## src/rtl/scale_coord_gen.sv

```systemverilog
// Output-raster walker for the scaler: produces clamped source coordinates and
// bilinear weights, one per accepted valid/ready beat, with config latched per frame.
//
// state | meaning
// IDLE  | waiting for an accepted frame_start; outputs forced to 0
// RUN   | walking the output raster, one coordinate per transfer
module scale_coord_gen #(
  parameter int unsigned SCALE_WIDTH = 15,
  parameter int unsigned FRAC_BITS   = 12,
  parameter int unsigned NUM_WIDTH   = 11,
  parameter int unsigned WEIGHT_BITS = 8,
  parameter int unsigned SRC_H_MAX   = 640,
  parameter int unsigned SRC_V_MAX   = 360
) (
  input  logic                   clk,
  input  logic                   rstn,
  input  logic                   frame_start,
  input  logic [SCALE_WIDTH-1:0] x_scale,
  input  logic [SCALE_WIDTH-1:0] y_scale,
  input  logic [NUM_WIDTH-1:0]   target_h_num,
  input  logic [NUM_WIDTH-1:0]   target_v_num,
  output logic                   out_valid,
  input  logic                   out_ready,
  output logic [NUM_WIDTH-1:0]   src_x,
  output logic [NUM_WIDTH-1:0]   src_y,
  output logic [WEIGHT_BITS-1:0] frac_x,
  output logic [WEIGHT_BITS-1:0] frac_y,
  output logic                   line_start,
  output logic                   line_end,
  output logic                   frame_end,
  output logic                   busy
);

  localparam int unsigned ACC_W = NUM_WIDTH + FRAC_BITS;

  localparam logic [0:0] S_IDLE = 1'b0;
  localparam logic [0:0] S_RUN  = 1'b1;

  localparam logic [NUM_WIDTH-1:0] X_LIM = NUM_WIDTH'(SRC_H_MAX - 1);
  localparam logic [NUM_WIDTH-1:0] Y_LIM = NUM_WIDTH'(SRC_V_MAX - 1);

  logic [0:0]             state_q, state_d;
  logic [ACC_W-1:0]       acc_x_q, acc_x_d;
  logic [ACC_W-1:0]       acc_y_q, acc_y_d;
  logic [NUM_WIDTH-1:0]   h_cnt_q, h_cnt_d;
  logic [NUM_WIDTH-1:0]   v_cnt_q, v_cnt_d;
  logic [SCALE_WIDTH-1:0] xs_q, xs_d;
  logic [SCALE_WIDTH-1:0] ys_q, ys_d;
  logic [NUM_WIDTH-1:0]   th_q, th_d;
  logic [NUM_WIDTH-1:0]   tv_q, tv_d;

  logic                   run;
  logic                   xfer;
  logic                   last_h;
  logic                   last_v;
  logic [NUM_WIDTH-1:0]   int_x;
  logic [NUM_WIDTH-1:0]   int_y;
  logic                   clamp_x;
  logic                   clamp_y;

  assign run     = (state_q == S_RUN);
  assign xfer    = run & out_ready;
  assign last_h  = (h_cnt_q == th_q - NUM_WIDTH'(1));
  assign last_v  = (v_cnt_q == tv_q - NUM_WIDTH'(1));
  assign int_x   = acc_x_q[ACC_W-1:FRAC_BITS];
  assign int_y   = acc_y_q[ACC_W-1:FRAC_BITS];
  assign clamp_x = (int_x > X_LIM);
  assign clamp_y = (int_y > Y_LIM);

  always_comb begin
    state_d = state_q;
    acc_x_d = acc_x_q;
    acc_y_d = acc_y_q;
    h_cnt_d = h_cnt_q;
    v_cnt_d = v_cnt_q;
    xs_d    = xs_q;
    ys_d    = ys_q;
    th_d    = th_q;
    tv_d    = tv_q;
    case (state_q)
      S_IDLE: begin
        if (frame_start && (target_h_num != '0) && (target_v_num != '0)) begin
          state_d = S_RUN;
          xs_d    = x_scale;
          ys_d    = y_scale;
          th_d    = target_h_num;
          tv_d    = target_v_num;
          acc_x_d = '0;
          acc_y_d = '0;
          h_cnt_d = '0;
          v_cnt_d = '0;
        end
      end
      default: begin
        // Registers only move on a transfer, which keeps stalled beats stable.
        if (xfer) begin
          if (last_h) begin
            h_cnt_d = '0;
            acc_x_d = '0;
            acc_y_d = acc_y_q + ACC_W'(ys_q);
            v_cnt_d = v_cnt_q + NUM_WIDTH'(1);
            if (last_v) state_d = S_IDLE;
          end else begin
            h_cnt_d = h_cnt_q + NUM_WIDTH'(1);
            acc_x_d = acc_x_q + ACC_W'(xs_q);
          end
        end
      end
    endcase
  end

  always_ff @(posedge clk or negedge rstn) begin
    if (!rstn) begin
      state_q <= S_IDLE;
      acc_x_q <= '0;
      acc_y_q <= '0;
      h_cnt_q <= '0;
      v_cnt_q <= '0;
      xs_q    <= '0;
      ys_q    <= '0;
      th_q    <= '0;
      tv_q    <= '0;
    end else begin
      state_q <= state_d;
      acc_x_q <= acc_x_d;
      acc_y_q <= acc_y_d;
      h_cnt_q <= h_cnt_d;
      v_cnt_q <= v_cnt_d;
      xs_q    <= xs_d;
      ys_q    <= ys_d;
      th_q    <= th_d;
      tv_q    <= tv_d;
    end
  end

  // Accumulators keep stale values in IDLE, so every output is gated by run.
  assign out_valid  = run;
  assign busy       = run;
  assign src_x      = !run ? '0 : (clamp_x ? X_LIM : int_x);
  assign src_y      = !run ? '0 : (clamp_y ? Y_LIM : int_y);
  assign frac_x     = (!run || clamp_x) ? '0 : acc_x_q[FRAC_BITS-1 -: WEIGHT_BITS];
  assign frac_y     = (!run || clamp_y) ? '0 : acc_y_q[FRAC_BITS-1 -: WEIGHT_BITS];
  assign line_start = run & (h_cnt_q == '0);
  assign line_end   = run & last_h;
  assign frame_end  = run & last_h & last_v;

endmodule

```

## config.mk

```make
export PLATFORM = ihp-sg13g2
export DESIGN_NAME = scale_coord_gen
export DESIGN_NICKNAME = d
export VERILOG_FILES = /design/src/rtl/scale_coord_gen.sv
export SDC_FILE = /design/constraint.sdc
export NUM_CORES = 1
export LEC_CHECK = 0
export BUFFER_PORTS_ARGS = -buffer_cell sg13g2_buf_2
export CAP_MARGIN = 10
export CORE_ASPECT_RATIO = 0.8
export CORE_MARGIN = 22
export CORE_UTILIZATION = 50
export DETAILED_ROUTE_END_ITERATION = 6
export PLACE_DENSITY = 0.67
export SYNTH_ARGS = -nofsm -noshare
export SYNTH_HDL_FRONTEND = slang
export SYNTH_SLANG_ARGS = --single-unit
export TNS_END_PERCENT = 50
```

## constraint.sdc

```tcl
create_clock -name clk -period 2.34 [get_ports clk]
set_clock_uncertainty 0.2 [all_clocks]
set_input_delay 0.234 -clock clk [delete_from_list [all_inputs] [get_ports clk]]
set_output_delay 0.234 -clock clk [all_outputs]
set_load 0.02 [all_outputs]
```

==> flow_summary.toml, run 1 <==
[floorplanning]
dieArea_sq_mm = 0.0446
rows = 39
die_h_microns = 193
ios = 99
core_sq_mm = 0.0275
initial_utilization_pct = 50.7
die_w_microns = 231
tap_cells = 0

[clock_tree]
clock_path_buffers = 3
path_clk_slew_ns = 0.02
htree_num_levels = 5
clockRootBuffer = "buf_8"
numCtsBuffers = 49
cts_sinks = 121
cts_tree = "built"
clock_latency_ns = 0.37

[yosys]
yosysMostFrequentCell = "dfrbpq_1"
synth_xor_area_share_pct = 7.29
ys_seq_area_share_pct = 42.5
synth-seq-cells = 121
synthSimpleGateAreaFrac_pct = 21.3
synthCells = 909
avgSynthCellArea_sq_um = 15.3
synth_mux_area_share_pct = 7.42
synth_compound_area_share_pct = 14.1
yosysTopAreaCell = "dfrbpq_1"
synth_comb_area_leader = "simple AND/OR/NAND/NOR gates"
yosys-top-cells-area = "dfrbpq_1 (43%), mux2_1 (7.4%), o21ai_1 (6.2%), nand2_1 (4.2%), xnor2_1 (4.1%)"
ys_types = 36
ys_top_cells_by_count = "dfrbpq_1 (121), o21ai_1 (95), nand2_1 (81)"
yosys_warnings = 1
synth.cell_area_sq_mm = 0.0139
synth_top_area_share_pct = 42.5
ys.flop_type = "dfrbpq_1"

[sta]
rsz0062_at_grt = "yes"
drv_fanout = 1
fin_ws_ns = 0.0749
max_freq_mhz = 441
hold_viol = 0
fin_crit_sh_pct = 96.8
slew_viol_final = 0
slew_headroom_pct = 84.5
finalSetupViolations = 0
fin_crit_ns = 2.27
tightest_slew_ns = 0.388

[grt]
overflow = 0
grt_usage_pct = 8.46
grt_util_metal3_pct = 13.3
grt_first_pass_wirelength_microns = 44800
antenna_found_initial = 0
grt-busiest-layer = "Metal2"
grt_max_degree = 17
grt_use_metal4_pct = 0
metal2_usage_pct = 21.6
grt_pass1_vias = 6924

[pwr]
power_density_mw_per_mm2 = 385
leakage_uw = 0.764
ir_worst_vdd_uv = 9800
finalPower_uw = 6590

[critical_path]
r2r_cells = 13
crit_slowest_cell = "or4_1"
crit_path_end_kind = "output pin"
reg2reg_slack_ns = 0.08
cp_max_fo = 5
cp.required_ns = 1.91
crit_chain = "or4_1, o21ai_1, nand4_1, nor2_2, and2_1, nand4_1, buf_2, nor3_2, buf_2"
cpPeakStageDelay_ns = 0.27
crit_type = "reg2out"
arrival_ns = 1.83
r2r-end = "v_cnt_q[7]"
r2r-start = "th_q[2]"
cp-start-kind = "register"

[placed_design]
dpl_worst_slack_ns = 0.0650
dp_cells = 990
port_buffers = 95
dp_hpwl_microns = 20400
gp_congestion = 0.514

[final_layout]
multiInputGateArea_sq_mm = 0.00704
finalNetCount = 1163
num_antenna_cells = 0
final-seq-area_sq_mm = 0.00593
final_cells = 1112
num-fill-cells = 1412
drive_gt1_share_pct = 15.8
area_growth_pct = 23.1

[routing]
drc = 0
drt-pass1-iter-count = 4
routedWlPerCell_microns = 25.2
totalWireLength_microns = 28000
drt_iter0_drc = 335
vias = 6754
viasPerCell = 6.07
ant_nets = 0

[outcome]
violations = "max-fanout violations"
outcome = "finished, violations left"

[worst_hold_path]
hp-class = "in2async"

[run]
drv_cap = 0
==> critical path, delay by kind of cell (launching register included) <==
family | cells | cell delay [ns]
buf+inv | 2 | 0.26
flops | 1 | 0.19
compound gates | 1 | 0.12
simple gates | 6 | 0.89
==> per-stage QoR <==
step	TNS (ns)	hold WS, ns	cell area, sq um	util [%]
after detailed placement	0	0.106	14600	53.1
final	0	0.0691	17100	62.5
after global routing	-0.103	0.0720	17100	62.5
after floorplan	0	0.0833	13900	-
after global placement	0	0.105	14600	53.1
after CTS	0	0.0706	17000	62.0
==> registers in the layout (all words and copies together), names as in the netlist <==
name     flops
acc_x_q     23
acc_y_q     23
busy         1
h_cnt_q     11
th_q        11
tv_q        11
v_cnt_q     11
xs_q        15
ys_q        15
==> kinds of logic after synthesis <==
| logic type | count (synthesis) |
|---|---|
| xor+xnor | 70 |
| buf+inv | 129 |
| compound gates | 193 |
| mux | 57 |
| simple gates | 338 |
| flops | 121 |
| other cells | 1 |
==> power breakdown <==
group          total [uW]  internal, uW  switching, uW
Clock                2850          2030            822
Sequential           3070          2950            123
Combinational         670           325            345
==> placed cells by master, fill, tap and decap left out, types with 30 or more instances in the layout <==
cell type      Yosys  routed
dfrbpq_1         121     119
nor2_1            71      67
a21oi_1           39      39
mux2_1            57      57
xnor2_1           39      39
and2_1            34      34
buf_1             62      73
nor3_1            35      32
xor2_1            31      31
a21o_1            30      30
dlygate4sd3_1      0      53
buf_2              9     103
inv_1             43      50
o21ai_1           95      95
nand2_1           81      80
buf_8              3      35
==> layer usage <==
layer / wire length [microns] / vias to the layer above
Metal4: 663 / 0
Metal5: 0 / -
Metal1: - / 3580
Metal3: 12300 / 103
Metal2: 15100 / 3071
==> worst max path at each step <==
stage | from | to | cells past startpoint
after CTS | th_q[2] | frame_end | 9
after global placement | th_q[2] | v_cnt_q[9] | 12
final | th_q[2] | frame_end | 9
after global routing | th_q[2] | v_cnt_q[7] | 13
after detailed placement | ys_q[0] | acc_y_q[21] | 11
after floorplan | th_q[1] | v_cnt_q[10] | 14
==> cell type report <==
| class | instances | share of cell area (%) |
|---|---|---|
| inverter | 43 | 1.36 |
| sequential | 121 | 34.6 |
| clock buffer | 49 | 8.77 |
| timing repair buffer | 231 | 13.9 |
| tie | 3 | 0.127 |
| clock inverter | 7 | 0.222 |
| multi-input combinational | 658 | 41.1 |
==> timing repair <==
action,in CTS,in global routing
hold endpoints to repair,53,0
setup endpoints to repair,1,34
hold buffers,53,0
setup buffers,2,11
gates resized for setup,3,12
pin swaps,2,13
No activity file was read; power rests on OpenSTA's default activity.
==> run 2: changes to the inputs <==
==> constraint.sdc (replaced) <==
create_clock -name clk -period 2.4 [get_ports clk]
set_clock_uncertainty 0.2 [all_clocks]
set_input_delay 0.48 -clock clk [delete_from_list [all_inputs] [get_ports clk]]
set_output_delay 0.48 -clock clk [all_outputs]
set_load 0.02 [all_outputs]
==> flow_summary.toml, run 2 (synthesis results as in run 1) <==
[clock_tree]
htree_num_levels = 5
clockRootBuffer = "buf_8"
cts_sinks = 121
clock_path_buffers = 3
numCtsBuffers = 49
cts_tree = "built"
path_clk_slew_ns = 0.02
clock_latency_ns = 0.37
hold_buffers = 0

[grt]
antenna_found_initial = 0
grt_util_metal3_pct = 13.4
grt_first_pass_wirelength_microns = 43800
grt_max_degree = 17
grt_usage_pct = 8.32
grt-busiest-layer = "Metal2"
overflow = 0
grt_pass1_vias = 6784
grt_use_metal4_pct = 0.0304
metal2_usage_pct = 20.8

[routing]
drt_iter0_drc = 305
totalWireLength_microns = 27800
drt-pass1-iter-count = 4
routedWlPerCell_microns = 25.4
ant_nets = 0
drc = 0
viasPerCell = 5.99
vias = 6552

[sta]
fin_crit_sh_pct = 105
finalSetupViolations = 3
slew_viol_final = 0
hold_viol = 0
rsz0062_at_grt = "yes"
tightest_slew_ns = 0.399
fin_crit_ns = 2.53
drv_fanout = 1
slew_headroom_pct = 84.1
fin_ws_ns = -0.129
hold_ws_ns = 0.0743
max_freq_mhz = 395

[floorplanning]
ios = 99
initial_utilization_pct = 50.7
core_sq_mm = 0.0275
rows = 39
dieArea_sq_mm = 0.0446
tap_cells = 0
die_h_microns = 193
die_w_microns = 231

[critical_path]
crit_path_end_kind = "output pin"
cp.required_ns = 1.72
r2r_cells = 20
arrival_ns = 1.85
cp-start-kind = "register"
crit_type = "reg2out"
cp_max_fo = 5

[outcome]
violations = "max-fanout violations, negative setup slack"
outcome = "finished, violations left"

[run]
drv_cap = 0

[pwr]
ir_worst_vdd_uv = 6580
power_density_mw_per_mm2 = 383
leakage_uw = 0.781

[final_layout]
drive_gt1_share_pct = 17.6
area_growth_pct = 19.4
finalNetCount = 1145
top_regs = "acc_x_q x23, acc_y_q x23"
num_antenna_cells = 0
layout_common_cells = "dfrbpq_1 (115), buf_2 (104), buf_1 (103), o21ai_1 (95), nand2_1 (80)"
final_cells = 1094
final_common_cell = "dfrbpq_1"

[worst_hold_path]
hp-class = "in2reg"
holdPathStages = 3

[placed_design]
port_buffers = 95
dp_hpwl_microns = 20500
dp_cells = 997
gp_congestion = 0.514
-- run 2: cell count changes in the layout (fill, tap and decap cells not counted), sizes merged --
| cell | change |
|---|---|
| buf | +35 |
| dlygate4sd3 | -53 |
-- run 2: final timing paths --
check	startpoint	end	slack (ns)
min reg2reg	acc_x_q[0]	acc_x_q[0]	0.11
max	th_q[0]	frame_end	-0.13
min in group asynchronous	rstn	acc_x_q[5]	0.16
min	x_scale[5]	xs_q[5]	0.07
max in group asynchronous	rstn	acc_y_q[9]	1.28
max reg2reg	th_q[0]	busy	-0.02
-- run 2: routing by layer --
layer	vias up	routed length (microns)
Metal1	3544	-
Metal2	2915	15000
Metal5	-	0
Metal4	0	408
Metal3	93	12300
-- run 2: timing repair --
item,CTS,global route
pin swaps,12,20
endpoints found under the setup margin,2,53
resized for setup,15,21
setup buffers,31,13
gates cloned,0,0
-- run 2: power breakdown --
group          total, uW  switching [uW]  internal [uW]
combinational        597             324            272
sequential          3000             122           2870
clock               2780             798           1980
total               6370            1240           5130
-- run 2: layout make-up --
| class | count | area, sq um |
|---|---|---|
| timing repair buffer | 213 | 1810 |
| sequential | 121 | 5940 |
| fill | 1461 | 10800 |
| clock buffer | 49 | 1500 |
| multi-input combinational | 658 | 7080 |
| clock inverter | 7 | 38.1 |
| tie | 3 | 21.8 |
| inverter | 43 | 240 |
-- run 2: worst max-delay path, cell delays in order, from the launching register on --
cell and delay, ns:
dfrbpq_2 0.19, or4_1 0.28, buf_2 0.11, nor4_2 0.14
and2_1 0.12, a21o_1 0.09, nand4_1 0.13, buf_4 0.12
nor3_2 0.12, buf_2 0.12, buf_8 0.08
-- run 2: per-stage QoR --
step           cell area (sq um)  utilization, %  power (uW)  worst slack (ns)  TNS, ns
2_1_floorplan              13900               -        3400             0.292        0
3_3_place_gp               14600            53.3        3600            0.0832        0
3_5_place_dp               14600            53.3        3610            0.0720        0
4_1_cts                    16500            60.0        6400           -0.0102  -0.0127
5_1_grt                    16600            60.6        6590            -0.252   -0.652
6_report                   16600            60.6        6370            -0.129   -0.215
==> run 3: changes to the inputs <==
--- a/config.mk
+++ b/config.mk
@@ -9,10 +9,11 @@
 export CAP_MARGIN = 10
 export CORE_ASPECT_RATIO = 0.8
 export CORE_MARGIN = 22
-export CORE_UTILIZATION = 50
+export CORE_UTILIZATION = 45
 export DETAILED_ROUTE_END_ITERATION = 6
-export PLACE_DENSITY = 0.67
+export PLACE_DENSITY = 0.61
+export RECOVER_POWER = 100
 export SYNTH_ARGS = -nofsm -noshare
 export SYNTH_HDL_FRONTEND = slang
 export SYNTH_SLANG_ARGS = --single-unit
-export TNS_END_PERCENT = 50
+export TNS_END_PERCENT = 30
==> flow_summary.toml, run 3 (synthesis results as in run 1) <==
[floorplanning]
core_sq_mm = 0.0304
dieArea_sq_mm = 0.0485
rows = 41
tap_cells = 0
die_w_microns = 241
ios = 99
initial_utilization_pct = 45.8
die_h_microns = 201

[pwr]
leakage_uw = 0.962
ir_worst_vdd_uv = 12300
power_density_mw_per_mm2 = 383
power.share.clock_pct = 43.6
seqPwrFrac_pct = 47.2
comb_power_share_pct = 9.3
p_sw_share_pct = 19.3
intPower_uw = 5120
p_switching_uw = 1220

[sta]
max_freq_mhz = 398
tightest_slew_ns = 0.262
fin_ws_ns = -0.114
finalSetupViolations = 3
drv_fanout = 1
rsz0062_at_grt = "yes"
hold_viol = 0
fin_setup_tns_ns = -0.222
hold_ws_ns = 0.0784
fin_crit_ns = 2.51
slew_headroom_pct = 89.6
fin_crit_sh_pct = 105
slew_viol_final = 0

[clock_tree]
clock_path_buffers = 3
hold_buffers = 0
numCtsBuffers = 49
htree_num_levels = 5
clockRootBuffer = "buf_8"
cts_sinks = 121
cts_tree = "built"
clock_latency_ns = 0.37
path_clk_slew_ns = 0.02

[final_layout]
num_antenna_cells = 0
area_growth_pct = 18.8
fin_area_sq_mm = 0.0166
final_common_cell = "dfrbpq_1"
finalNetCount = 1140
layout_common_cells = "dfrbpq_1 (114), buf_1 (107), o21ai_1 (95), buf_2 (94), nand2_1 (81)"
drive_gt1_share_pct = 16.5
top_regs = "acc_x_q x23, acc_y_q x23"
num-fill-cells = 1737

[routing]
ant_nets = 0
drc = 0
viasPerCell = 6.02
drt-pass1-iter-count = 5
totalWireLength_microns = 28000
routedWlPerCell_microns = 25.7
vias = 6551
drt_iter0_drc = 244

[outcome]
violations = "max-fanout violations, negative setup slack"
outcome = "finished, violations left"

[critical_path]
reg2reg_slack_ns = -0.01
crit_path_end_kind = "output pin"
cp_max_fo = 5
cp-start-kind = "register"
crit_type = "reg2out"
critPathTopFamily = "simple AND/OR/NAND/NOR gates"
path_buf_inv = 3
arrival_ns = 1.83
crit_chain = "or4_1, o21ai_1, nand4_1, nor2_2, and2_1, nand4_1, buf_2, nor3_2, buf_2, buf_8"
cp.required_ns = 1.72
cpPeakStageDelay_ns = 0.29
crit_slowest_cell = "or4_1"

[grt]
grt_usage_pct = 7.74
antenna_found_initial = 0
grt_first_pass_wirelength_microns = 43600
grt_pass1_vias = 6806
overflow = 0
grt_max_degree = 17

[placed_design]
port_buffers = 95
gp_congestion = 0.524
placed_area_sq_mm = 0.0147
dp_hpwl_microns = 21300

[worst_hold_path]
hp-class = "in2reg"

[run]
drv_cap = 0
==> run 3: power by group through the flow <==
| stage | registers, uW | clock network [uW] | logic, uW |
|---|---|---|---|
| 2_1_floorplan | 2930 | 0 | 463 |
| 3_3_place_gp | 3010 | 0 | 589 |
| 3_5_place_dp | 3010 | 0 | 596 |
| 4_1_cts | 2990 | 2790 | 599 |
| 5_1_grt | 3010 | 2890 | 657 |
| 6_report | 2990 | 2760 | 587 |
==> run 3: cell type report <==
class | instances | area, sq um | share of cell area, %
multi-input combinational | 658 | 7040 | 42.5
sequential | 121 | 5940 | 35.9
timing repair buffer | 208 | 1780 | 10.7
clock buffer | 49 | 1500 | 9.08
inverter | 43 | 236 | 1.42
clock inverter | 7 | 38.1 | 0.230
tie | 3 | 21.8 | 0.131
==> run 3: per-stage QoR <==
step	total power, uW	std cells	utilization (%)	setup WS, ns
3_5_place_dp	3610	1003	48.2	0.00448
6_report	6340	1089	54.4	-0.114
4_1_cts	6380	1081	53.9	-0.0267
2_1_floorplan	3400	911	-	0.292
5_1_grt	6560	1089	54.4	-0.236
3_3_place_gp	3600	1003	48.2	-0.0103
==> run 3: what timing repair did <==
| action | in CTS | in global routing |
|---|---|---|
| pin swaps | 14 | 24 |
| gates resized for setup | 10 | 26 |
| endpoints found under the hold margin | 0 | 0 |
| setup buffers | 22 | 11 |
| setup endpoints to repair | 2 | 46 |
==> run 3: worst paths after layout <==
path | start | to | depth (start not counted)
worst max register to register | th_q[0] | busy | 20
max in group asynchronous | rstn | th_q[9] | 3
worst min register to register | acc_x_q[0] | acc_x_q[0] | 1
worst min-delay path | x_scale[5] | xs_q[5] | 3
worst max-delay path | th_q[0] | frame_end | 10
min in group asynchronous | rstn | acc_x_q[20] | 1
==> run 3: worst reg2reg max path: stages, from the launching register on <==
cell,delay (ns)
dfrbpq_2,0.19
or4_1,0.29
o21ai_1,0.13
nand4_1,0.14
nor2_2,0.10
and2_1,0.11
nand4_1,0.12
buf_2,0.11
nor3_2,0.10
buf_1,0.09
buf_1,0.06
buf_1,0.07
buf_1,0.07
buf_2,0.07
buf_1,0.06
buf_1,0.06
buf_1,0.06
buf_1,0.06
buf_1,0.06
a21oi_1,0.06
or2_1,0.10
==> run 3: per-layer routing <==
metal | up-vias | global-route usage [%] | routed length [microns]
Metal1 | 3541 | - | -
Metal2 | 2932 | 18.8 | 15000
Metal3 | 78 | 12.8 | 12700
Metal4 | 0 | 0 | 287
Metal5 | - | 0 | 0
